This design was run with modified .lib files in place of the original ASAP7 PDK's. Gate delays, capacitances and power were changed (see the excerpt below), so these are not the results of the original ASAP7. The PDK's .lef, .gds and wire RC files are unchanged.

<file path="config.mk">
export PLATFORM = asap7
export DESIGN_NAME = mode1_port_handshake_flat
export DESIGN_NICKNAME = d
export VERILOG_FILES = /design/src/rtl/mode1_port_handshake_if.sv /design/src/rtl/mode1_port_handshake.sv /design/src/flat_wrapper.sv
export SDC_FILE = /design/constraint.sdc
export NUM_CORES = 1
export LEC_CHECK = 0
export ABC_AREA = 1
export BUFFER_PORTS_ARGS = -buffer_cell BUFx3_ASAP7_75t_R
export CAP_MARGIN = 20
export CORE_MARGIN = 0.75
export CORE_UTILIZATION = 25
export CORNER = TC
export DETAILED_ROUTE_END_ITERATION = 10
export MAX_ROUTING_LAYER = M5
export SYNTH_ARGS = -nofsm -noshare
export SYNTH_HDL_FRONTEND = slang
export SYNTH_SLANG_ARGS = --single-unit
export TC_NLDM_LIB_FILES = /design/modified/asap7sc7p5t_AO_RVT_TT_nldm_211120.lib /design/modified/asap7sc7p5t_INVBUF_RVT_TT_nldm_220122.lib /design/modified/asap7sc7p5t_OA_RVT_TT_nldm_211120.lib /design/modified/asap7sc7p5t_SIMPLE_RVT_TT_nldm_211120.lib /design/modified/asap7sc7p5t_SEQ_RVT_TT_nldm_220123.lib
</file>
<file path="constraint.sdc">
# times in ps, capacitances in fF
create_clock -name clk -period 180 [get_ports clk]
set_input_delay 18 -clock clk [delete_from_list [all_inputs] [get_ports clk]]
set_output_delay 18 -clock clk [all_outputs]
set_load 1 [all_outputs]
</file>
<file path="src/rtl/mode1_port_handshake_if.sv">
// Purpose : Bundle of the CPU-side and peripheral-side signals of one strobed
//           (Mode 1) PPI port. The handshake engine connects via the slave
//           modport. The CPU/peripheral side (or a testbench) uses the master
//           modport.
// Signals : mode_input  1 = strobed input, 0 = strobed output
//           inte        interrupt enable
//           cpu_rd      one-cycle CPU read pulse
//           cpu_wr      one-cycle CPU write pulse
//           cpu_wdata   data from data bus buffer
//           cpu_rdata   data returned to the CPU
//           port_in     port pins, input direction
//           port_out    port pins, output direction
//           port_oe     1 = drive port_out onto the pins
//           stb_n       asynchronous peripheral strobe, active low
//           ack_n       asynchronous peripheral acknowledge, active low
//           ibf         input buffer full
//           obf_n       output buffer full, active low
//           intr        interrupt request
//           overrun     sticky flag: data overwritten before it was consumed
interface mode1_port_handshake_if #(
  parameter int WIDTH = 8
);
  logic             mode_input;
  logic             inte;
  logic             cpu_rd;
  logic             cpu_wr;
  logic [WIDTH-1:0] cpu_wdata;
  logic [WIDTH-1:0] cpu_rdata;
  logic [WIDTH-1:0] port_in;
  logic [WIDTH-1:0] port_out;
  logic             port_oe;
  logic             stb_n;
  logic             ack_n;
  logic             ibf;
  logic             obf_n;
  logic             intr;
  logic             overrun;

  modport master (
    output mode_input, inte, cpu_rd, cpu_wr, cpu_wdata, port_in, stb_n, ack_n,
    input  cpu_rdata, port_out, port_oe, ibf, obf_n, intr, overrun
  );

  modport slave (
    input  mode_input, inte, cpu_rd, cpu_wr, cpu_wdata, port_in, stb_n, ack_n,
    output cpu_rdata, port_out, port_oe, ibf, obf_n, intr, overrun
  );
endinterface

</file>
<file path="src/rtl/mode1_port_handshake.sv">
// Purpose : Strobed (Mode 1) handshake engine for one PPI port.
//           Input mode latches the port pins on a falling STB_n and raises
//           IBF, then INTR on the rising STB_n.
//           Output mode holds CPU-written data and runs the OBF_n/ACK_n
//           exchange with the peripheral.
//           The peripheral strobes are asynchronous. They are resynchronised
//           here before edge detection.
// Ports   : clk      system clock, rising edge
//           reset_n  synchronous active-low reset
//           bus      mode1_port_handshake_if.slave (see interface header)
// Params  : WIDTH        port data width
//           SYNC_STAGES  synchroniser depth on stb_n/ack_n (>= 2)
module mode1_port_handshake #(
  parameter int WIDTH       = 8,
  parameter int SYNC_STAGES = 2
) (
  input  logic                  clk,
  input  logic                  reset_n,
  mode1_port_handshake_if.slave bus
);

  // One buffer, either empty or full. Which flag it drives depends on the
  // mode it was filled in.
  typedef enum logic {
    ST_EMPTY = 1'b0,
    ST_FULL  = 1'b1
  } state_t;

  state_t state, state_nxt;

  logic [SYNC_STAGES-1:0] stb_sync;
  logic [SYNC_STAGES-1:0] ack_sync;
  logic                   stb_s, ack_s;
  logic                   stb_prev, ack_prev;
  logic                   stb_fall, stb_rise, ack_fall, ack_rise;

  logic                   mode_prev;
  logic                   mode_change;
  logic                   full;

  logic [WIDTH-1:0]       in_reg, in_reg_nxt;
  logic [WIDTH-1:0]       out_reg, out_reg_nxt;
  logic                   intr_q, intr_q_nxt;
  logic                   overrun_q, overrun_nxt;

  // Synchronisers and edge-detect history.
  // They reset to 1 so that an idle (high) strobe produces no edge after
  // reset.
  always_ff @(posedge clk) begin
    if (!reset_n) begin
      stb_sync <= '1;
      ack_sync <= '1;
      stb_prev <= 1'b1;
      ack_prev <= 1'b1;
    end else begin
      stb_sync <= {stb_sync[SYNC_STAGES-2:0], bus.stb_n};
      ack_sync <= {ack_sync[SYNC_STAGES-2:0], bus.ack_n};
      stb_prev <= stb_s;
      ack_prev <= ack_s;
    end
  end

  assign stb_s    = stb_sync[SYNC_STAGES-1];
  assign ack_s    = ack_sync[SYNC_STAGES-1];
  assign stb_fall = stb_prev & ~stb_s;
  assign stb_rise = ~stb_prev & stb_s;
  assign ack_fall = ack_prev & ~ack_s;
  assign ack_rise = ~ack_prev & ack_s;

  // mode_prev loads the live mode during reset.
  // This prevents the first cycle after reset from looking like a mode change.
  assign mode_change = (bus.mode_input != mode_prev);
  assign full        = (state == ST_FULL);

  // State and data registers.
  always_ff @(posedge clk) begin
    if (!reset_n) begin
      state     <= ST_EMPTY;
      in_reg    <= '0;
      out_reg   <= '0;
      intr_q    <= 1'b0;
      overrun_q <= 1'b0;
      mode_prev <= bus.mode_input;
    end else begin
      state     <= state_nxt;
      in_reg    <= in_reg_nxt;
      out_reg   <= out_reg_nxt;
      intr_q    <= intr_q_nxt;
      overrun_q <= overrun_nxt;
      mode_prev <= bus.mode_input;
    end
  end

  // Next-state logic.
  // Within a mode, the CPU access is applied first and the strobe events
  // second, except that a CPU write in output mode is applied last.
  // This gives the required collision behaviour:
  //   - a read that coincides with a new strobe leaves the buffer full;
  //   - a write that coincides with an acknowledge leaves it full.
  // A read arriving with the strobe's rising edge consumes the data, so no
  // interrupt is raised for it.
  always_comb begin
    state_nxt   = state;
    in_reg_nxt  = in_reg;
    out_reg_nxt = out_reg;
    intr_q_nxt  = intr_q;
    overrun_nxt = overrun_q;

    if (mode_change) begin
      state_nxt   = ST_EMPTY;
      intr_q_nxt  = 1'b0;
      overrun_nxt = 1'b0;
    end else if (bus.mode_input) begin
      if (bus.cpu_rd) begin
        state_nxt   = ST_EMPTY;
        intr_q_nxt  = 1'b0;
        overrun_nxt = 1'b0;
      end else if (stb_rise && full) begin
        intr_q_nxt = 1'b1;
      end
      if (stb_fall) begin
        in_reg_nxt = bus.port_in;
        state_nxt  = ST_FULL;
        if (full && !bus.cpu_rd) begin
          overrun_nxt = 1'b1;
        end
      end
    end else begin
      if (bus.cpu_rd) begin
        overrun_nxt = 1'b0;
      end
      if (ack_fall) begin
        state_nxt = ST_EMPTY;
      end
      if (ack_rise && !full) begin
        intr_q_nxt = 1'b1;
      end
      if (bus.cpu_wr) begin
        out_reg_nxt = bus.cpu_wdata;
        state_nxt   = ST_FULL;
        intr_q_nxt  = 1'b0;
        if (full && !ack_fall) begin
          overrun_nxt = 1'b1;
        end
      end
    end
  end

  // Flags follow the registered mode.
  // Because of this, a mode flip clears them on the same edge that empties
  // the buffer.
  assign bus.ibf       = full & mode_prev;
  assign bus.obf_n     = ~(full & ~mode_prev);
  assign bus.intr      = intr_q & bus.inte;
  assign bus.overrun   = overrun_q;
  assign bus.cpu_rdata = bus.mode_input ? in_reg : out_reg;
  assign bus.port_out  = out_reg;
  assign bus.port_oe   = reset_n & ~bus.mode_input;

endmodule

</file>
<file path="src/flat_wrapper.sv">
// flat-port wrapper written by rule: the top's interface ports become plain ports
module mode1_port_handshake_flat 
#(
  parameter int WIDTH       = 8,
  parameter int SYNC_STAGES = 2
)
  (clk, reset_n, bus_mode_input, bus_inte, bus_cpu_rd, bus_cpu_wr, bus_cpu_wdata, bus_port_in, bus_stb_n, bus_ack_n, bus_cpu_rdata, bus_port_out, bus_port_oe, bus_ibf, bus_obf_n, bus_intr, bus_overrun);
  mode1_port_handshake_if #(.WIDTH(WIDTH)) bus_i ();
  input  logic clk;
  input  logic reset_n;
  input wire logic [$bits(bus_i.mode_input)-1:0] bus_mode_input;
  input wire logic [$bits(bus_i.inte)-1:0] bus_inte;
  input wire logic [$bits(bus_i.cpu_rd)-1:0] bus_cpu_rd;
  input wire logic [$bits(bus_i.cpu_wr)-1:0] bus_cpu_wr;
  input wire logic [$bits(bus_i.cpu_wdata)-1:0] bus_cpu_wdata;
  input wire logic [$bits(bus_i.port_in)-1:0] bus_port_in;
  input wire logic [$bits(bus_i.stb_n)-1:0] bus_stb_n;
  input wire logic [$bits(bus_i.ack_n)-1:0] bus_ack_n;
  output wire logic [$bits(bus_i.cpu_rdata)-1:0] bus_cpu_rdata;
  output wire logic [$bits(bus_i.port_out)-1:0] bus_port_out;
  output wire logic [$bits(bus_i.port_oe)-1:0] bus_port_oe;
  output wire logic [$bits(bus_i.ibf)-1:0] bus_ibf;
  output wire logic [$bits(bus_i.obf_n)-1:0] bus_obf_n;
  output wire logic [$bits(bus_i.intr)-1:0] bus_intr;
  output wire logic [$bits(bus_i.overrun)-1:0] bus_overrun;
  assign bus_i.mode_input = bus_mode_input;
  assign bus_i.inte = bus_inte;
  assign bus_i.cpu_rd = bus_cpu_rd;
  assign bus_i.cpu_wr = bus_cpu_wr;
  assign bus_i.cpu_wdata = bus_cpu_wdata;
  assign bus_i.port_in = bus_port_in;
  assign bus_i.stb_n = bus_stb_n;
  assign bus_i.ack_n = bus_ack_n;
  assign bus_cpu_rdata = bus_i.cpu_rdata;
  assign bus_port_out = bus_i.port_out;
  assign bus_port_oe = bus_i.port_oe;
  assign bus_ibf = bus_i.ibf;
  assign bus_obf_n = bus_i.obf_n;
  assign bus_intr = bus_i.intr;
  assign bus_overrun = bus_i.overrun;
  mode1_port_handshake #(.WIDTH(WIDTH), .SYNC_STAGES(SYNC_STAGES)) u_core (.clk(clk), .reset_n(reset_n), .bus(bus_i));
endmodule
</file>
<file path="asap7_excerpts/config.mk">
# Some lines of asap7/config.mk
# The design's config.mk overrides what is set with ?=.
export DONT_USE_CELLS          = *x1p*_ASAP7* *xp*_ASAP7*
export DONT_USE_CELLS          += SDF* ICG*
export IO_PLACER_H             ?= M4
export IO_PLACER_V             ?= M5
export PLACE_DENSITY ?= 0.60
export MIN_ROUTING_LAYER       ?= M2
export MIN_CLK_ROUTING_LAYER   ?= M4
export MAX_ROUTING_LAYER       ?= M7
</file>
<file path="asap7_excerpts/tech.lef">
# Some lines of asap7/lef/asap7_tech_1x_201209.lef
LAYER M2
  TYPE ROUTING ;
  DIRECTION HORIZONTAL ;
  WIDTH 0.018 ;
  PITCH 0.045 0.036 ;
END M2
LAYER M3
  TYPE ROUTING ;
  DIRECTION VERTICAL ;
  PITCH 0.036 ;
  WIDTH 0.018 ;
END M3
LAYER M4
  TYPE ROUTING ;
  DIRECTION HORIZONTAL ;
  PITCH 0.048 ;
  WIDTH 0.024 ;
END M4
LAYER M5
  TYPE ROUTING ;
  DIRECTION VERTICAL ;
  PITCH 0.048 ;
  WIDTH 0.024 ;
END M5
LAYER M6
  TYPE ROUTING ;
  DIRECTION HORIZONTAL ;
  PITCH 0.064 ;
  WIDTH 0.032 ;
END M6
LAYER M7
  TYPE ROUTING ;
  DIRECTION VERTICAL ;
  PITCH 0.064 ;
  WIDTH 0.032 ;
  TYPE ROUTING ;
  DIRECTION VERTICAL ;
END M7
# Some lines of asap7/lef/asap7sc7p5t_28_R_1x_220121a.lef
SITE asap7sc7p5t
  CLASS CORE ;
  SIZE 0.054 BY 0.270 ;
END asap7sc7p5t
</file>
<file path="asap7_excerpts/setRC.tcl">
# Some lines of asap7/setRC.tcl
# Resistance in kohm and capacitance in fF, per um of wire. Final timing uses extracted values instead.
set_layer_rc -layer M2 -resistance 4.62311E-02 -capacitance 1.84542E-01
set_layer_rc -layer M3 -resistance 3.63251E-02 -capacitance 1.53955E-01
set_layer_rc -layer M4 -resistance 2.03083E-02 -capacitance 1.89434E-01
set_layer_rc -layer M5 -resistance 1.93005E-02 -capacitance 1.71593E-01
set_layer_rc -layer M6 -resistance 1.18619E-02 -capacitance 1.76146E-01
set_layer_rc -layer M7 -resistance 1.25311E-02 -capacitance 1.47030E-01
set_wire_rc -signal -resistance 3.23151E-02 -capacitance 1.73323E-01
set_wire_rc -clock -resistance 5.13971E-02 -capacitance 1.44549E-01
</file>
<file path="asap7_excerpts/modified/cells.lib">
/* modified .lib (not the original values) */
/* Excerpt of the modified library that the flow read. It holds, for a selection of cell families,
   the type with the most total area after synthesis of run 1. It also covers part of the worst
   setup path after layout of run 1. Some of that path's arcs have their delay table, with only the
   index points near the path's slews and loads. Of an arc's conditions, only those that set its
   delay on the path are kept. The other tables are samples, cut to their first index points. Units
   and nominal conditions, the same in each file, are given once. Everything else is left out. */
/* /design/modified/asap7sc7p5t_AO_RVT_TT_nldm_211120.lib (modified) */
library (asap7sc7p5t_AO_RVT_TT_nldm_211120) {
  delay_model : table_lookup;
  capacitive_load_unit (1,ff);
  leakage_power_unit : "1pW";
  time_unit : "1ps";
  voltage_unit : "1V";
  nom_voltage : 0.7;
  lu_table_template (delay_template_7x7_x1) {
    variable_1 : input_net_transition;
    variable_2 : total_output_net_capacitance;
  }
  power_lut_template (power_template_7x7_x1) {
    variable_1 : input_transition_time;
    variable_2 : total_output_net_capacitance;
  }
  cell (AO21x1_ASAP7_75t_R) {
    area : 0.08748;
    pin (Y) {
      direction : output;
      function : "(A1 * A2) + (B)";
      timing () {
        related_pin : "B";
        timing_sense : positive_unate;
        timing_type : combinational;
        when : "(!A1 * A2)";
        cell_fall (delay_template_7x7_x1) {
          index_1 ("5, 10, 20");
          index_2 ("0.72, 1.44");
          values ( \
            "17.2723, 19.8048", \
            "18.3085, 20.8412", \
            "20.4324, 22.9483" \
          );
        }
      }
    }
    pin (A1) {
      direction : input;
      capacitance : 0.578266;
    }
    pin (A2) {
      direction : input;
      capacitance : 0.592821;
    }
    pin (B) {
      direction : input;
      capacitance : 0.593566;
    }
  }
  cell (AOI21x1_ASAP7_75t_R) {
    area : 0.11664;
    leakage_power () {
      value : 115.533;
    }
    pin (Y) {
      direction : output;
      function : "(!A1 * !B) + (!A2 * !B)";
      internal_power () {
        related_pin : "B";
        when : "(!A1 * !A2)";
        rise_power (power_template_7x7_x1) {
          index_1 ("5, 10");
          index_2 ("0.36, 0.72, 1.44");
          values ( \
            "0.400778, 0.407014, 0.414624", \
            "0.391701, 0.399457, 0.406474" \
          );
        }
      }
    }
    pin (A1) {
      direction : input;
      capacitance : 1.15702;
    }
    pin (A2) {
      direction : input;
      capacitance : 1.00182;
    }
    pin (B) {
      direction : input;
      capacitance : 1.17974;
    }
  }
}
/* /design/modified/asap7sc7p5t_INVBUF_RVT_TT_nldm_220122.lib (modified) */
library (asap7sc7p5t_INVBUF_RVT_TT_nldm_211120) {
  lu_table_template (delay_template_7x7_x1) {
    variable_1 : input_net_transition;
    variable_2 : total_output_net_capacitance;
  }
  cell (BUFx3_ASAP7_75t_R) {
    area : 0.08748;
    pin (Y) {
      direction : output;
      function : "A";
      timing () {
        related_pin : "A";
        timing_sense : positive_unate;
        timing_type : combinational;
        cell_fall (delay_template_7x7_x1) {
          index_1 ("5, 10, 20");
          index_2 ("1.44, 2.88");
          values ( \
            "16.8059, 19.0554", \
            "18.5162, 20.7721", \
            "22.2427, 24.4788" \
          );
        }
      }
    }
    pin (A) {
      direction : input;
      capacitance : 0.59811;
    }
  }
  cell (BUFx6f_ASAP7_75t_R) {
    area : 0.1458;
    leakage_power () {
      value : 446.106;
    }
    pin (Y) {
      direction : output;
      function : "A";
    }
    pin (A) {
      direction : input;
      capacitance : 1.14273;
    }
  }
  cell (INVx1_ASAP7_75t_R) {
    area : 0.04374;
    leakage_power () {
      value : 45.5313;
    }
    pin (Y) {
      direction : output;
      function : "!A";
      timing () {
        related_pin : "A";
        timing_sense : negative_unate;
        timing_type : combinational;
        cell_rise (delay_template_7x7_x1) {
          index_1 ("5, 10");
          index_2 ("0.72, 1.44, 2.88");
          values ( \
            "5.11129, 7.28253, 11.5259", \
            "6.43753, 8.59577, 12.8115" \
          );
        }
      }
    }
    pin (A) {
      direction : input;
      capacitance : 0.489743;
    }
  }
}
/* /design/modified/asap7sc7p5t_OA_RVT_TT_nldm_211120.lib (modified) */
library (asap7sc7p5t_OA_RVT_TT_nldm_211120) {
  lu_table_template (delay_template_7x7_x1) {
    variable_1 : input_net_transition;
    variable_2 : total_output_net_capacitance;
  }
  power_lut_template (power_template_7x7_x1) {
    variable_1 : input_transition_time;
    variable_2 : total_output_net_capacitance;
  }
  cell (OAI21x1_ASAP7_75t_R) {
    area : 0.11664;
    leakage_power () {
      value : 156.895;
    }
    pin (Y) {
      direction : output;
      function : "(!A1 * !A2) + (!B)";
      timing () {
        related_pin : "A1";
        timing_sense : negative_unate;
        timing_type : combinational;
        cell_rise (delay_template_7x7_x1) {
          index_1 ("5, 10, 20");
          index_2 ("0.72, 1.44, 2.88");
          values ( \
            "8.16196, 10.4133, 14.8814", \
            "9.36039, 11.6343, 16.1306", \
            "11.8462, 14.2382, 18.7501" \
          );
        }
      }
      internal_power () {
        related_pin : "B";
        when : "(!A1 * A2)";
        rise_power (power_template_7x7_x1) {
          index_1 ("5, 10");
          index_2 ("0.72, 1.44");
          values ( \
            "0.452221, 0.457078", \
            "0.439049, 0.447846" \
          );
        }
      }
    }
    pin (A1) {
      direction : input;
      capacitance : 0.845424;
    }
    pin (A2) {
      direction : input;
      capacitance : 0.723898;
    }
    pin (B) {
      direction : input;
      capacitance : 0.950524;
    }
  }
}
/* /design/modified/asap7sc7p5t_SIMPLE_RVT_TT_nldm_211120.lib (modified) */
library (asap7sc7p5t_SIMPLE_RVT_TT_nldm_211120) {
  lu_table_template (delay_template_7x7_x1) {
    variable_1 : input_net_transition;
    variable_2 : total_output_net_capacitance;
  }
  cell (AND2x2_ASAP7_75t_R) {
    area : 0.08748;
    leakage_power () {
      value : 121.327;
    }
    pin (Y) {
      direction : output;
      function : "(A * B)";
      timing () {
        related_pin : "A";
        timing_sense : positive_unate;
        timing_type : combinational;
        cell_rise (delay_template_7x7_x1) {
          index_1 ("5, 10");
          index_2 ("1.44, 2.88, 5.76");
          values ( \
            "20.9951, 24.8666, 31.5929", \
            "22.3038, 26.1636, 32.9159" \
          );
        }
      }
    }
    pin (A) {
      direction : input;
      capacitance : 0.463993;
    }
    pin (B) {
      direction : input;
      capacitance : 0.505269;
    }
  }
  cell (NAND2x1_ASAP7_75t_R) {
    area : 0.08748;
    leakage_power () {
      value : 74.8131;
    }
    pin (Y) {
      direction : output;
      function : "(!A) + (!B)";
      timing () {
        related_pin : "A";
        timing_sense : negative_unate;
        timing_type : combinational;
        cell_rise (delay_template_7x7_x1) {
          index_1 ("5, 10, 20");
          index_2 ("0.72, 1.44, 2.88");
          values ( \
            "9.6507, 12.4074, 17.7842", \
            "11.246, 14.0932, 19.4521", \
            "14.6482, 17.4417, 22.8669" \
          );
        }
      }
    }
    pin (A) {
      direction : input;
      capacitance : 0.81195;
    }
    pin (B) {
      direction : input;
      capacitance : 0.812071;
    }
  }
  cell (NOR2x1_ASAP7_75t_R) {
    area : 0.08748;
    leakage_power () {
      value : 73.8565;
    }
    pin (Y) {
      direction : output;
      function : "(!A * !B)";
      timing () {
        related_pin : "B";
        timing_sense : negative_unate;
        timing_type : combinational;
        cell_fall (delay_template_7x7_x1) {
          index_1 ("10, 20, 40");
          index_2 ("0.72, 1.44");
          values ( \
            "8.1548, 10.3875", \
            "10.5139, 13.3507", \
            "13.7505, 17.617" \
          );
        }
      }
    }
    pin (A) {
      direction : input;
      capacitance : 0.931265;
    }
    pin (B) {
      direction : input;
      capacitance : 0.945977;
    }
  }
  cell (OR2x2_ASAP7_75t_R) {
    area : 0.08748;
    leakage_power () {
      value : 124.654;
    }
    pin (Y) {
      direction : output;
      function : "(A) + (B)";
      timing () {
        related_pin : "A";
        timing_sense : positive_unate;
        timing_type : combinational;
        cell_rise (delay_template_7x7_x1) {
          index_1 ("5, 10");
          index_2 ("1.44, 2.88");
          values ( \
            "14.7652, 17.4575", \
            "16.173, 18.8781" \
          );
        }
      }
    }
    pin (A) {
      direction : input;
      capacitance : 0.486448;
    }
    pin (B) {
      direction : input;
      capacitance : 0.499933;
    }
  }
}
/* /design/modified/asap7sc7p5t_SEQ_RVT_TT_nldm_220123.lib (modified) */
library (asap7sc7p5t_SEQ_RVT_TT_nldm_220123) {
  lu_table_template (delay_template_7x7) {
    variable_1 : input_net_transition;
    variable_2 : total_output_net_capacitance;
  }
  power_lut_template (passive_power_template_7x1) {
    variable_1 : input_transition_time;
  }
  cell (DFFHQNx1_ASAP7_75t_R) {
    area : 0.2916;
    leakage_power () {
      value : 268.792;
    }
    pin (QN) {
      direction : output;
      function : "IQN";
      timing () {
        related_pin : "CLK";
        timing_sense : non_unate;
        timing_type : rising_edge;
        cell_rise (delay_template_7x7) {
          index_1 ("20, 40, 80");
          index_2 ("2.88, 5.76");
          values ( \
            "60.1585, 72.534", \
            "65.1886, 77.56", \
            "72.1012, 84.4767" \
          );
        }
      }
    }
    pin (CLK) {
      direction : input;
      capacitance : 0.389284;
      internal_power () {
        when : "(!D * !QN)";
        fall_power (passive_power_template_7x1) {
          index_1 ("5, 10");
          values ( \
            "0.837802, 0.832791" \
          );
        }
      }
    }
    pin (D) {
      direction : input;
      capacitance : 0.458234;
    }
    ff (IQN,IQNN) {
      clocked_on : "CLK";
      next_state : "!D";
    }
  }
}
</file>
(results with the modified .lib)
# The excerpt's cells in the synthesized netlist of run 1
# synth_cell_usage
cell	n	area_um2
DFFHQNx1	26	7.582
OAI21x1	22	2.566
AOI21x1	20	2.333
NAND2x1	20	1.750
NOR2x1	19	1.662
INVx1	28	1.225
AO21x1	8	0.700
BUFx6f	3	0.437
OR2x2	2	0.175
AND2x2	1	0.087
other types (6)	9	1.152
total	158	19.668

# Slew, load and delay along the final worst setup path of run 1
# Extracted parasitics: loads include the wires, and delays are computed at the effective capacitance, not at the whole load.
# layout_path_start
path_kind	register to output
launch_clock_arrival_ps	49.7
# layout_path_arcs
cell	pins	edges	wire_delay_in_ps	input_transition_ps	load_cap_fF	cell_delay_ps
DFFHQNx1	CLK to QN	rise to rise	0.0	41.0	2.92	65.4
NOR2x1	B to Y	rise to fall	0.3	35.2	0.64	12.6
AO21x1	B to Y	fall to fall	0.0	12.6	0.79	19.1
BUFx3	A to Y	fall to fall	0.1	8.6	1.25	17.7
# layout_capture
t_arrival_ps	165.0
required_time_ps	162.0
slack_ps	-3.0

(results with the modified .lib)
==> impl_results.md, run 1 <==
* Status: complete, but fails checks
* Failing checks: setup timing
* Starting DRT DRC Count at 14
* Avg WL per Cell at about 1.2 um
* CP Capture Type: output port
* Tightest Hold Check Type: in2reg
* Post-Syn Nets at approximately 180
* Vias in the first global route at between 1,500 and 2,000
* RePlAce Congestion at around 0.56
* Rel. slew slack at 0.757
* Min Tclk post-route at 183 ps
* Final wirelength at 395 um
* Flop and latch count out of synthesis at 26
* Placed cells at between 200 and 300
* Final setup fails at 2
* Final period util at 1.02
* # DRC at 0
* Critical Path Source: u_core.bus.port_out[2]
* Crit-path max FO at 3
* R2R setup slack at 14 ps
* Setup slack at placement at 22.1 ps
* Seq/Total Area, Yosys at 0.385
* I/O pin cnt at 45
* Reg power frac at 0.597
* Levels on crit path at 3
* Switch Pwr at 88.2 uW
* R2R cell count at 6
* Design internal power at approximately 350 uW
* Syn Std Cell Area at approximately 20 um^2
* Crit path to: bus_cpu_rdata[2]
* Mapped Cells at 158
* Max Fclk at about 5500 MHz
* Final Hold Slack at about 1.6 ps
* CTS Sinks at 26
* Most frequent cells in the layout: BUFx3, BUFx2, DFFHQNx1, INVx1, OAI21x1
* Vias at around 1,500
* CP delay by family, top: flip-flops
* YS warnings at 1
* Commonest non-fill, non-tap cell in the layout: BUFx3
* Ant. Diodes at 0
* Final Hold Fails at 0
* Max IR drop VDD at around 0.0034 V
* Clk slew on worst S/H paths at a little over 40 ps
* Vias per std cell at approximately 4.7
* Core Rows at 32
* Worst EP arrival at ~160 ps
* 1st-pass router iterations at 2
* Final ANT Viol Nets at 0
* Top_reg_cell synth: DFFHQNx1
* Overflow after GRT at 0
* Post-Layout Cell Count at between 300 and 400
* Quantity of I/O buffers inserted on ports at between 40 and 50
* Root Buffer: BUFx2
* Async S/R FF share, synth at 0
* WS Path Type: reg2out
* Die W at between 10 and 15 um
* Effective utilization at floorplan at 0.257
* Net Sw Frac at 0.202
* Die span in y at between 10 and 15 um
* Leak at about 0.03 uW
* Clk pwr share at 0.195
* Combinational fraction of design power at 0.208
* CP startpoint kind: flop
* MaxCap Viol Count at 0
* Total CTS buffers at 3
* First-pass GRT wire length at roughly 630 um
* Worst r2r dst: u_core.in_reg[7]
* Power Dens Cells at ~14,000 mW/mm^2
* CTS tree: done
* Unrepaired setup endpoints after global routing: true
* CP peak stage delay at 65 ps
* Aggregate global-route resource usage at 0.0591
* Slowest stage cell, crit path: DFFHQNx1
* Clk buf depth at 2
* Core ar. at between 70 and 80 um^2
* Distinct cell type count of the synthesized netlist at 16
* Setup slack after layout at -2.98 ps
* Maximum number of pins on one net before global-route repair at 17
* WP buf/inv at 1
* Synthesized area per cell at 0.124 um^2
* Fillers at a little under 400
* Least-Margin Pin Slew at between 70 and 80 ps
* CTS HTree Levels at 1
* Worst skew pair latency at a little under 50 ps
* Layout Nets at roughly 290
* Launch point of the worst reg-to-reg path: u_core.mode_prev
* Layout Skew at around 3.2 ps
* HPWL after DPL at between 200 and 300 um
* Worst EP required at 162 ps
* CP cell instances: NOR2x1 > AO21x1 > BUFx3
* Layout cell share with drive strength beyond 1 at 0.475
* Die area at roughly 110 um^2
* Area growth syn-to-layout at 53.4%
* Max-slew violation count at 0
[power groups by stage]
stage / Combinational [uW] / Clock (uW) / Sequential, uW
final: 90.5 / 85.3 / 260
after global routing: 95.1 / 90.8 / 261
after CTS: 85.5 / 85.9 / 261
after detailed placement: 65.0 / 0 / 273
after global placement: 65.0 / 0 / 273
after floorplan: 40.5 / 0 / 273
[through the flow]
step	area, um^2	power (uW)	utilization	TNS [ps]
finish	30.2	436	0.394	-4.01
global route	30.2	447	0.394	-56.6
CTS	29.1	432	0.381	-15.0
detailed placement	25.1	338	0.329	0
global placement	25.1	338	0.329	0
floorplan	19.7	313	-	0
[kinds of logic after synthesis]
| family | Yosys count | share of synthesized area |
|---|---|---|
| and+or+nand+nor | 46 | 0.216 |
| DFF | 26 | 0.385 |
| buffers and inverters | 36 | 0.113 |
| AOI/OAI and AO/OA | 50 | 0.285 |
[cells in the mapped netlist, types with 2 or more instances]
cell       n  area share
DFFHQNx1  26        0.39
AO21x1     8       0.036
AOI21x1   20        0.12
INVx2      2      0.0059
NOR2x1    19       0.085
NAND2x2    2       0.015
NAND2x1   20       0.089
INVx1     28       0.062
OR2x2      2      0.0089
NOR2x2     2       0.015
BUFx6f     3       0.022
OAI21x1   22        0.13
[tightest hold or removal path, delay by kind of cell]
kind	cells	cell delay, ps
AO/OA/AOI/OAI	1	8
AND/OR/NAND/NOR	1	9
buffers and inverters	3	35
[cell type report]
type                    count  area (um^2)  area share
clock buffers               4        0.394      0.0130
flip-flops and latches     26         7.58       0.251
multi-input cells          96         9.86       0.327
inverters                  30         1.41      0.0469
well taps                  64         1.87      0.0619
repair buffers            107         9.05       0.300
[worst min path at each step]
stage	from	to	slack, ps	cells after the start
2_1_floorplan	bus_mode_input	u_core.mode_prev	8	0
3_3_place_gp	bus_cpu_wdata[2]	u_core.bus.port_out[2]	37	3
3_5_place_dp	bus_cpu_wdata[0]	u_core.bus.port_out[0]	38	3
4_1_cts	bus_mode_input	u_core.mode_prev	0.5	2
5_1_grt	bus_mode_input	u_core.mode_prev	0.1	2
6_report	bus_cpu_rd	u_core.bus.overrun	2	5
[what timing repair did]
action,in CTS,in global routing
gates resized for setup,1,7
setup buffers,7,9
pin swaps,3,6
endpoints found under the setup margin,10,16
hold buffers,41,0
hold endpoints to repair,25,0
[routing by layer]
metal | vias up | GRT usage | wire length [um]
M5 | 0 | 0.0120 | 11
M2 | 756 | 0.0999 | 165
M6 | 0 | - | 0
M3 | 68 | 0.0861 | 182
M7 | - | - | 0
M4 | 17 | 0.0238 | 35
M1 | 697 | - | -
Power figures use the tool's default switching activity.
==> inputs of run 2 (changes only) <==
--- a/config.mk
+++ b/config.mk
@@ -5,7 +5,6 @@
 export SDC_FILE = /design/constraint.sdc
 export NUM_CORES = 1
 export LEC_CHECK = 0
-export ABC_AREA = 1
 export BUFFER_PORTS_ARGS = -buffer_cell BUFx3_ASAP7_75t_R
 export CAP_MARGIN = 20
 export CORE_MARGIN = 0.75
(results with the modified .lib)
==> impl_results.md, run 2 <==
* Vias per std cell at 4.95 (+5.3%)
* Min Tclk post-route at 181 ps (-2.42 ps)
* Most area-consuming cells after synthesis: DFFHQNx1, OA211x2, NAND2x1
* Die area at 108 um^2 (+0.77%)
* Post-Syn Nets at 184 (+1.1%)
* Final period util at 1.00 (-0.0134)
* Worst r2r dst: u_core.in_reg[6]
* CTS Sinks at 26 (unchanged)
* Die span in y at 10.4 um (+0.39%)
* Pwr Total at 395 uW (-9.4%)
* XOR/XNOR share of the synthesized area at 0.00808 (+0.00808)
* Unrepaired setup endpoints after global routing: true
* Main combinational cell family by area after synthesis: buffers and inverters
* Layout Nets at 227 (-21%)
* Seq/Total Area, Yosys at 0.382 (-0.00340)
* Power Dens Cells at 15,900 mW/mm^2 (+10%)
* CP Capture Type: output port
* Fillers at 411 (+4.1%)
* Clk slew on worst S/H paths at 36 ps (-5 ps)
* Post-Layout Cell Count at 265 (-19%)
* Launch point of the worst reg-to-reg path: u_core.mode_prev
* Layout cell share with drive strength beyond 1 at 0.597 (+0.122)
* Max-slew violation count at 0 (unchanged)
* Synthesized area per cell at 0.124 um^2 (-0.37%)
* Async S/R FF share, synth at 0 (unchanged)
* CP cell instances: BUFx6f > NOR2x1 > BUFx3
* Worst skew pair latency at 47 ps (-2 ps)
* Layout Skew at 2.87 ps (-0.350 ps)
* Max IR drop VDD at 0.00331 V (-3.3%)
* CP startpoint kind: flop
* Cell with the most instances after synthesis: DFFHQNx1
* Vias in the first global route at 1,313 (-14%)
* WP buf/inv at 2 (+1)
* Mapped Cells at 160 (+1.3%)
* Syn Std Cell Area at 19.8 um^2 (+0.89%)
* CP delay by family, top: flip-flops
* Top_reg_cell synth: DFFHQNx1
* Synth top area share at 0.382 (-0.00340)
* Most frequent cells in the layout: BUFx3, DFFHQNx1, NAND2x1, BUFx2, INVx1
* Max Fclk at 5540 MHz (+1.3%)
* Die W at 10.4 um (+0.39%)
* Synth area leader: DFFHQNx1
* Routed wl M4 at 21 um (-40%)
* Overflow after GRT at 0 (unchanged)
* Final Hold Fails at 0 (unchanged)
* Commonest non-fill, non-tap cell in the layout: BUFx3
* Complex-gate fraction of the synthesized area at 0.196 (-0.0885)
* Design area at 24.8 um^2 (-18%)
* Hold Crit Start: bus_mode_input
* WS Path Type: reg2out
* Leak at 0.0249 uW (-18%)
* WL M3 at 142 um (-22%)
* 1st-pass router iterations at 3 (+1)
* I/O pin cnt at 45 (unchanged)
* Least-Margin Pin Slew at 81.3 ps (+3.70 ps)
* Quantity of I/O buffers inserted on ports at 44 (unchanged)
* Area growth syn-to-layout at 25.0%
* WHS Path Cells at 4 (-1)
* Tightest Hold Check Type: in2reg
* Vias at 1,313 (-15%)
* MaxCap Viol Count at 0 (unchanged)
* Final ANT Viol Nets at 0 (unchanged)
* Starting DRT DRC Count at 25 (+11)
* Failing checks: setup timing
* Aggregate global-route resource usage at 0.0527 (-0.00634)
* CP peak stage delay at 62 ps (-4 ps)
* Distinct cell type count of the synthesized netlist at 22 (+6)
* HPWL after DPL at 272 um (-5.9%)
* YS warnings at 1 (unchanged)
* Final setup fails at 2 (unchanged)
* Final Hold Slack at 2.83 ps (+1.24 ps)
* CTS HTree Levels at 1 (unchanged)
* Hold Path Sink: u_core.intr_q
* Total CTS buffers at 3 (unchanged)
* Effective utilization at floorplan at 0.259 (+0.00229)
* R2R setup slack at 5 ps (-9 ps)
* Clk buf depth at 2 (unchanged)
* Avg WL per Cell at 1.32 um (+9.3%)
* Core Rows at 32 (unchanged)
* Slowest stage cell, crit path: DFFHQNx1
* First-pass GRT wire length at 566 um (-11%)
* Setup slack after layout at -0.566 ps (+2.42 ps)
* Placed cells at 238 (-11%)
* Flop and latch count out of synthesis at 26 (unchanged)
* Worst EP required at 162 ps (about the same)
* Post-synth top cells: DFFHQNx1, NAND2x1, BUFx2
* Rel. slew slack at 0.746 (-0.0116)
* Root Buffer: BUFx2
* Status: complete, but fails checks
* Simple-Gate Fraction of Synth Area at 0.204 (-0.0129)
* Worst EP arrival at 163 ps (-2 ps)
* Final wirelength at 350 um (-11%)
* Wire length on M2 at 167 um (+1.2%)
* CTS tree: done
* Crit-path max FO at 4 (+1)
* Core ar. at 76.5 um^2 (unchanged)
* Placement Cell Area at 22.6 um^2 (-10%)
* RePlAce Congestion at 0.532 (-4.7%)
* Ant. Diodes at 0 (unchanged)
* Maximum number of pins on one net before global-route repair at 25 (+8)
* R2R cell count at 3 (-3)
* # DRC at 0 (unchanged)
* Synthesized-area fraction occupied by adder cells at 0 (unchanged)
run 2: changes by cell type in the layout (fill, tap and decap cells not counted), moves of 7 or more:
cell | previous run | this run
BUFx2 | 44 | 21
OAI21x1 | 22 | 0
AOI21x1 | 20 | 0
OA211x2 | 0 | 18
NOR2x1 | 19 | 3
OA21x2 | 0 | 13
BUFx3 | 61 | 52
INVx2 | 7 | 0
run 2: final cells by class:
type / count / area, um^2 / share of cell area
multi-input combinational: 81 / 8.21 / 0.331
sequential: 26 / 7.58 / 0.306
inverter: 20 / 0.919 / 0.0370
tap: 64 / 1.87 / 0.0752
timing repair buffer: 71 / 6.01 / 0.242
clock buffer: 3 / 0.219 / 0.00882
run 2: how the worst max path moves through the flow:
stage	from	endpoint	slack, ps	depth (start not counted)
floorplan	u_core.mode_prev	u_core.in_reg[0]	-15	7
global placement	u_core.mode_prev	u_core.intr_q	9	5
detailed placement	u_core.mode_prev	u_core.in_reg[1]	7	3
CTS	u_core.mode_prev	bus_ibf	-3	3
global route	u_core.mode_prev	bus_ibf	-10	3
finish	u_core.mode_prev	bus_ibf	-0.6	3
run 2: power by group:
part	switching, uW	internal (uW)
clock	42.5	18.6
sequential	2.97	258
combinational	24.9	48.1
total	70.4	325
run 2: routing by layer:
| layer | GRT usage | share of wire |
|---|---|---|
| M3 | 0.0732 | 0.41 |
| M4 | 0.0133 | 0.060 |
| M6 | - | 0 |
| M2 | 0.0927 | 0.48 |
| M5 | 0.0200 | 0.051 |
| M7 | - | 0 |
run 2: timing repair:
action                     in CTS  in global routing
resized for setup               1                  1
pin swaps                       0                  3
hold endpoints to repair       16                  1
setup buffers                   0                  6
setup endpoints to repair       2                 18
hold buffers                   17                  1
run 2: cell families after synthesis:
| logic type | Yosys count |
|---|---|
| compound gates | 35 |
| xor+xnor | 1 |
| buf+inv | 53 |
| flops | 26 |
| simple gates | 45 |
run 2: stage by stage:
step,worst slack (ps),utilization,setup TNS [ps]
after floorplan,-14.5,-,-62.5
after global placement,8.63,0.296,0
after detailed placement,6.50,0.296,0
after CTS,-2.67,0.316,-5.27
after global routing,-9.78,0.324,-42.6
final,-0.566,0.324,-0.625
run 2: worst min-delay path: cells and delay by family:
kind	cells	cell delay [ps]
compound gates	2	23
buf+inv	2	28
==> inputs of run 3 (changes only) <==
--- a/config.mk
+++ b/config.mk
@@ -5,6 +5,7 @@
 export SDC_FILE = /design/constraint.sdc
 export NUM_CORES = 1
 export LEC_CHECK = 0
+export ABC_CLOCK_PERIOD_IN_PS = 150
 export BUFFER_PORTS_ARGS = -buffer_cell BUFx3_ASAP7_75t_R
 export CAP_MARGIN = 20
 export CORE_MARGIN = 0.75
@@ -12,6 +13,7 @@
 export CORNER = TC
 export DETAILED_ROUTE_END_ITERATION = 10
 export MAX_ROUTING_LAYER = M5
+export SETUP_SLACK_MARGIN = 30.0
 export SYNTH_ARGS = -nofsm -noshare
 export SYNTH_HDL_FRONTEND = slang
 export SYNTH_SLANG_ARGS = --single-unit
==> constraint.sdc (replaced) <==
# times in ps, capacitances in fF
create_clock -name clk -period 150 [get_ports clk]
set_input_delay 15 -clock clk [delete_from_list [all_inputs] [get_ports clk]]
set_output_delay 15 -clock clk [all_outputs]
set_load 1 [all_outputs]
(results with the modified .lib)
==> impl_results.md, run 3 (synthesis gave the netlist of run 2 again) <==
* Hold Path Sink: u_core.bus.overrun
* Vias in the first global route at 1,418 (+8.0%)
* WP buf/inv at 3 (+1)
* Setup slack after layout at -39.7 ps (-39.1 ps)
* Core ar. at 76.5 um^2 (unchanged)
* Flip-flop and latch area at 7.58 um^2 (unchanged)
* CTS Sinks at 26 (unchanged)
* Final period util at 1.26
* Tightest Hold Check Type: in2reg
* Worst r2r dst: u_core.full
* RePlAce Congestion at 0.566 (+6.3%)
* Failing checks: setup timing
* Area growth syn-to-layout at 36.6%
* Launch point of the worst reg-to-reg path: u_core.mode_prev
* Multi-input gate area at 8.46 um^2 (+3.0%)
* Ant. Diodes at 0 (unchanged)
* Core Rows at 32 (unchanged)
* Power Dens Cells at 18,000 mW/mm^2 (+13%)
* 1st-pass router iterations at 4 (+1)
* Hold Crit Start: bus_cpu_rd
* Placement Cell Area at 23.1 um^2 (+2.1%)
* Worst skew pair latency at 47 ps (about the same)
* Starting DRT DRC Count at 24 (-4.0%)
* Rel. slew slack at 0.819 (+0.0732)
* Die span in y at 10.4 um (unchanged)
* Overflow after GRT at 0 (unchanged)
* WS Path Type: reg2out
* Die area at 108 um^2 (unchanged)
* Max IR drop VDD at 0.00338 V (+2.0%)
* CP peak stage delay at 61 ps (about the same)
* Die W at 10.4 um (unchanged)
* R2R setup slack at -38 ps (-43 ps)
* Max Fclk at ~5300 MHz
* Layout Nets at 247 (+8.8%)
* Avg WL per Cell at 1.33 um (+0.95%)
* R2R cell count at 5 (+2)
* CP cell instances: BUFx6f > BUFx6f > NAND2x2 > BUFx3
* Most frequent cells in the layout: BUFx3, BUFx2, DFFHQNx1, NAND2x1, OA211x2
* HPWL after DPL at 261 um (-4.0%)
* Crit-path max FO at 3 (-1)
* Clk slew on worst S/H paths at 37 ps (about the same)
* Fillers at 402 (-2.2%)
* CP Capture Type: output port
* CP dominant cell by count: BUFx6f
* Commonest non-fill, non-tap cell in the layout: BUFx3
* First-pass GRT wire length at 607 um (+7.2%)
* Final Hold Fails at 0 (unchanged)
* MaxCap Viol Count at 0 (unchanged)
* Status: complete, but fails checks
* CP delay by family, top: flip-flops
* Final ANT Viol Nets at 0 (unchanged)
* Vias per std cell at 4.87 (-1.7%)
* Quantity of I/O buffers inserted on ports at 44 (unchanged)
* Design area at 27.1 um^2 (+9.3%)
* # DRC at 0 (unchanged)
* CP startpoint kind: flop
* Clk buf depth at 2 (unchanged)
* WHS Path Cells at 4 (unchanged)
* CTS tree: done
* Final setup fails at 30 (+28)
* Total CTS buffers at 3 (unchanged)
* Final wirelength at 380 um (+8.6%)
* Root Buffer: BUFx2
* Leak at 0.0291 uW (+17%)
* Least-Margin Pin Slew at 57.9 ps (-23.4 ps)
* Min Tclk post-route at about 190 ps
* Slowest stage cell, crit path: DFFHQNx1
* Pwr Total at 488 uW (+23%)
* Max-slew violation count at 0 (unchanged)
* CTS HTree Levels at 1 (unchanged)
* Layout cell share with drive strength beyond 1 at 0.670 (+0.0727)
* Worst EP required at 135 ps (-27 ps)
* Unrepaired setup endpoints after global routing: true
* I/O pin cnt at 45 (unchanged)
* Worst EP arrival at 175 ps (+12 ps)
* Aggregate global-route resource usage at 0.0563 (+0.00358)
* Vias at 1,388 (+5.7%)
* Layout Skew at 3.24 ps (+0.362 ps)
* Final Hold Slack at 3.01 ps (+0.177 ps)
* Effective utilization at floorplan at 0.259 (unchanged)
* Maximum number of pins on one net before global-route repair at 22 (-12%)
[run 3: worst register-to-register path: cells and delay by family, from the launching register on]
kind                   cells  stage delay, ps
XOR/XNOR                   1              38
flip-flops                 1              61
AO/OA/AOI/OAI              1              17
AND/OR/NAND/NOR            1              22
buffers and inverters      2              44
[run 3: final cells by class]
type / instances / area share
multi-input cells: 81 / 0.312
repair buffers: 91 / 0.295
flip-flops and latches: 26 / 0.280
well taps: 64 / 0.0689
inverters: 20 / 0.0366
clock buffers: 3 / 0.00807
[run 3: power by group]
| part | switching, uW | internal, uW |
|---|---|---|
| Clock | 50.5 | 22.3 |
| Combinational | 33.4 | 68.0 |
| Sequential | 3.70 | 310 |
[run 3: how the worst max path moves through the flow]
| stage | start | to | cells after the start |
|---|---|---|---|
| floorplan | u_core.mode_prev | u_core.in_reg[0] | 7 |
| CTS | u_core.mode_prev | bus_obf_n | 4 |
| global route | u_core.mode_prev | bus_ibf | 4 |
| finish | u_core.mode_prev | bus_obf_n | 4 |
| global placement | u_core.mode_prev | u_core.intr_q | 5 |
| detailed placement | u_core.mode_prev | u_core.bus.port_out[4] | 4 |
[run 3: stage by stage]
step	instances	worst slack [ps]	TNS [ps]	utilization
5_1_grt	285	-46.4	-805	0.354
3_5_place_dp	242	-17.6	-256	0.302
4_1_cts	276	-42.2	-656	0.340
2_1_floorplan	160	-44.5	-426	-
6_report	285	-39.7	-625	0.354
3_3_place_gp	242	-15.1	-222	0.302
[run 3: metal layers]
layer / share of wire / wire, um / GRT usage / vias up
M1: - / - / - / 613
M2: 0.45 / 170 / 0.0992 / 696
M3: 0.46 / 173 / 0.0817 / 58
M4: 0.047 / 18 / 0.00851 / 21
M5: 0.047 / 18 / 0.0224 / 0
M6: 0 / 0 / - / 0
M7: 0 / 0 / - / -
[run 3: repair_timing]
| action | CTS | global route |
|---|---|---|
| endpoints found under the setup margin | 39 | 39 |
| resized for setup | 4 | 10 |
| setup buffers | 11 | 3 |
| hold buffers | 19 | 6 |
| pin swaps | 10 | 1 |
| hold endpoints to repair | 18 | 6 |
| cloned | 1 | 0 |
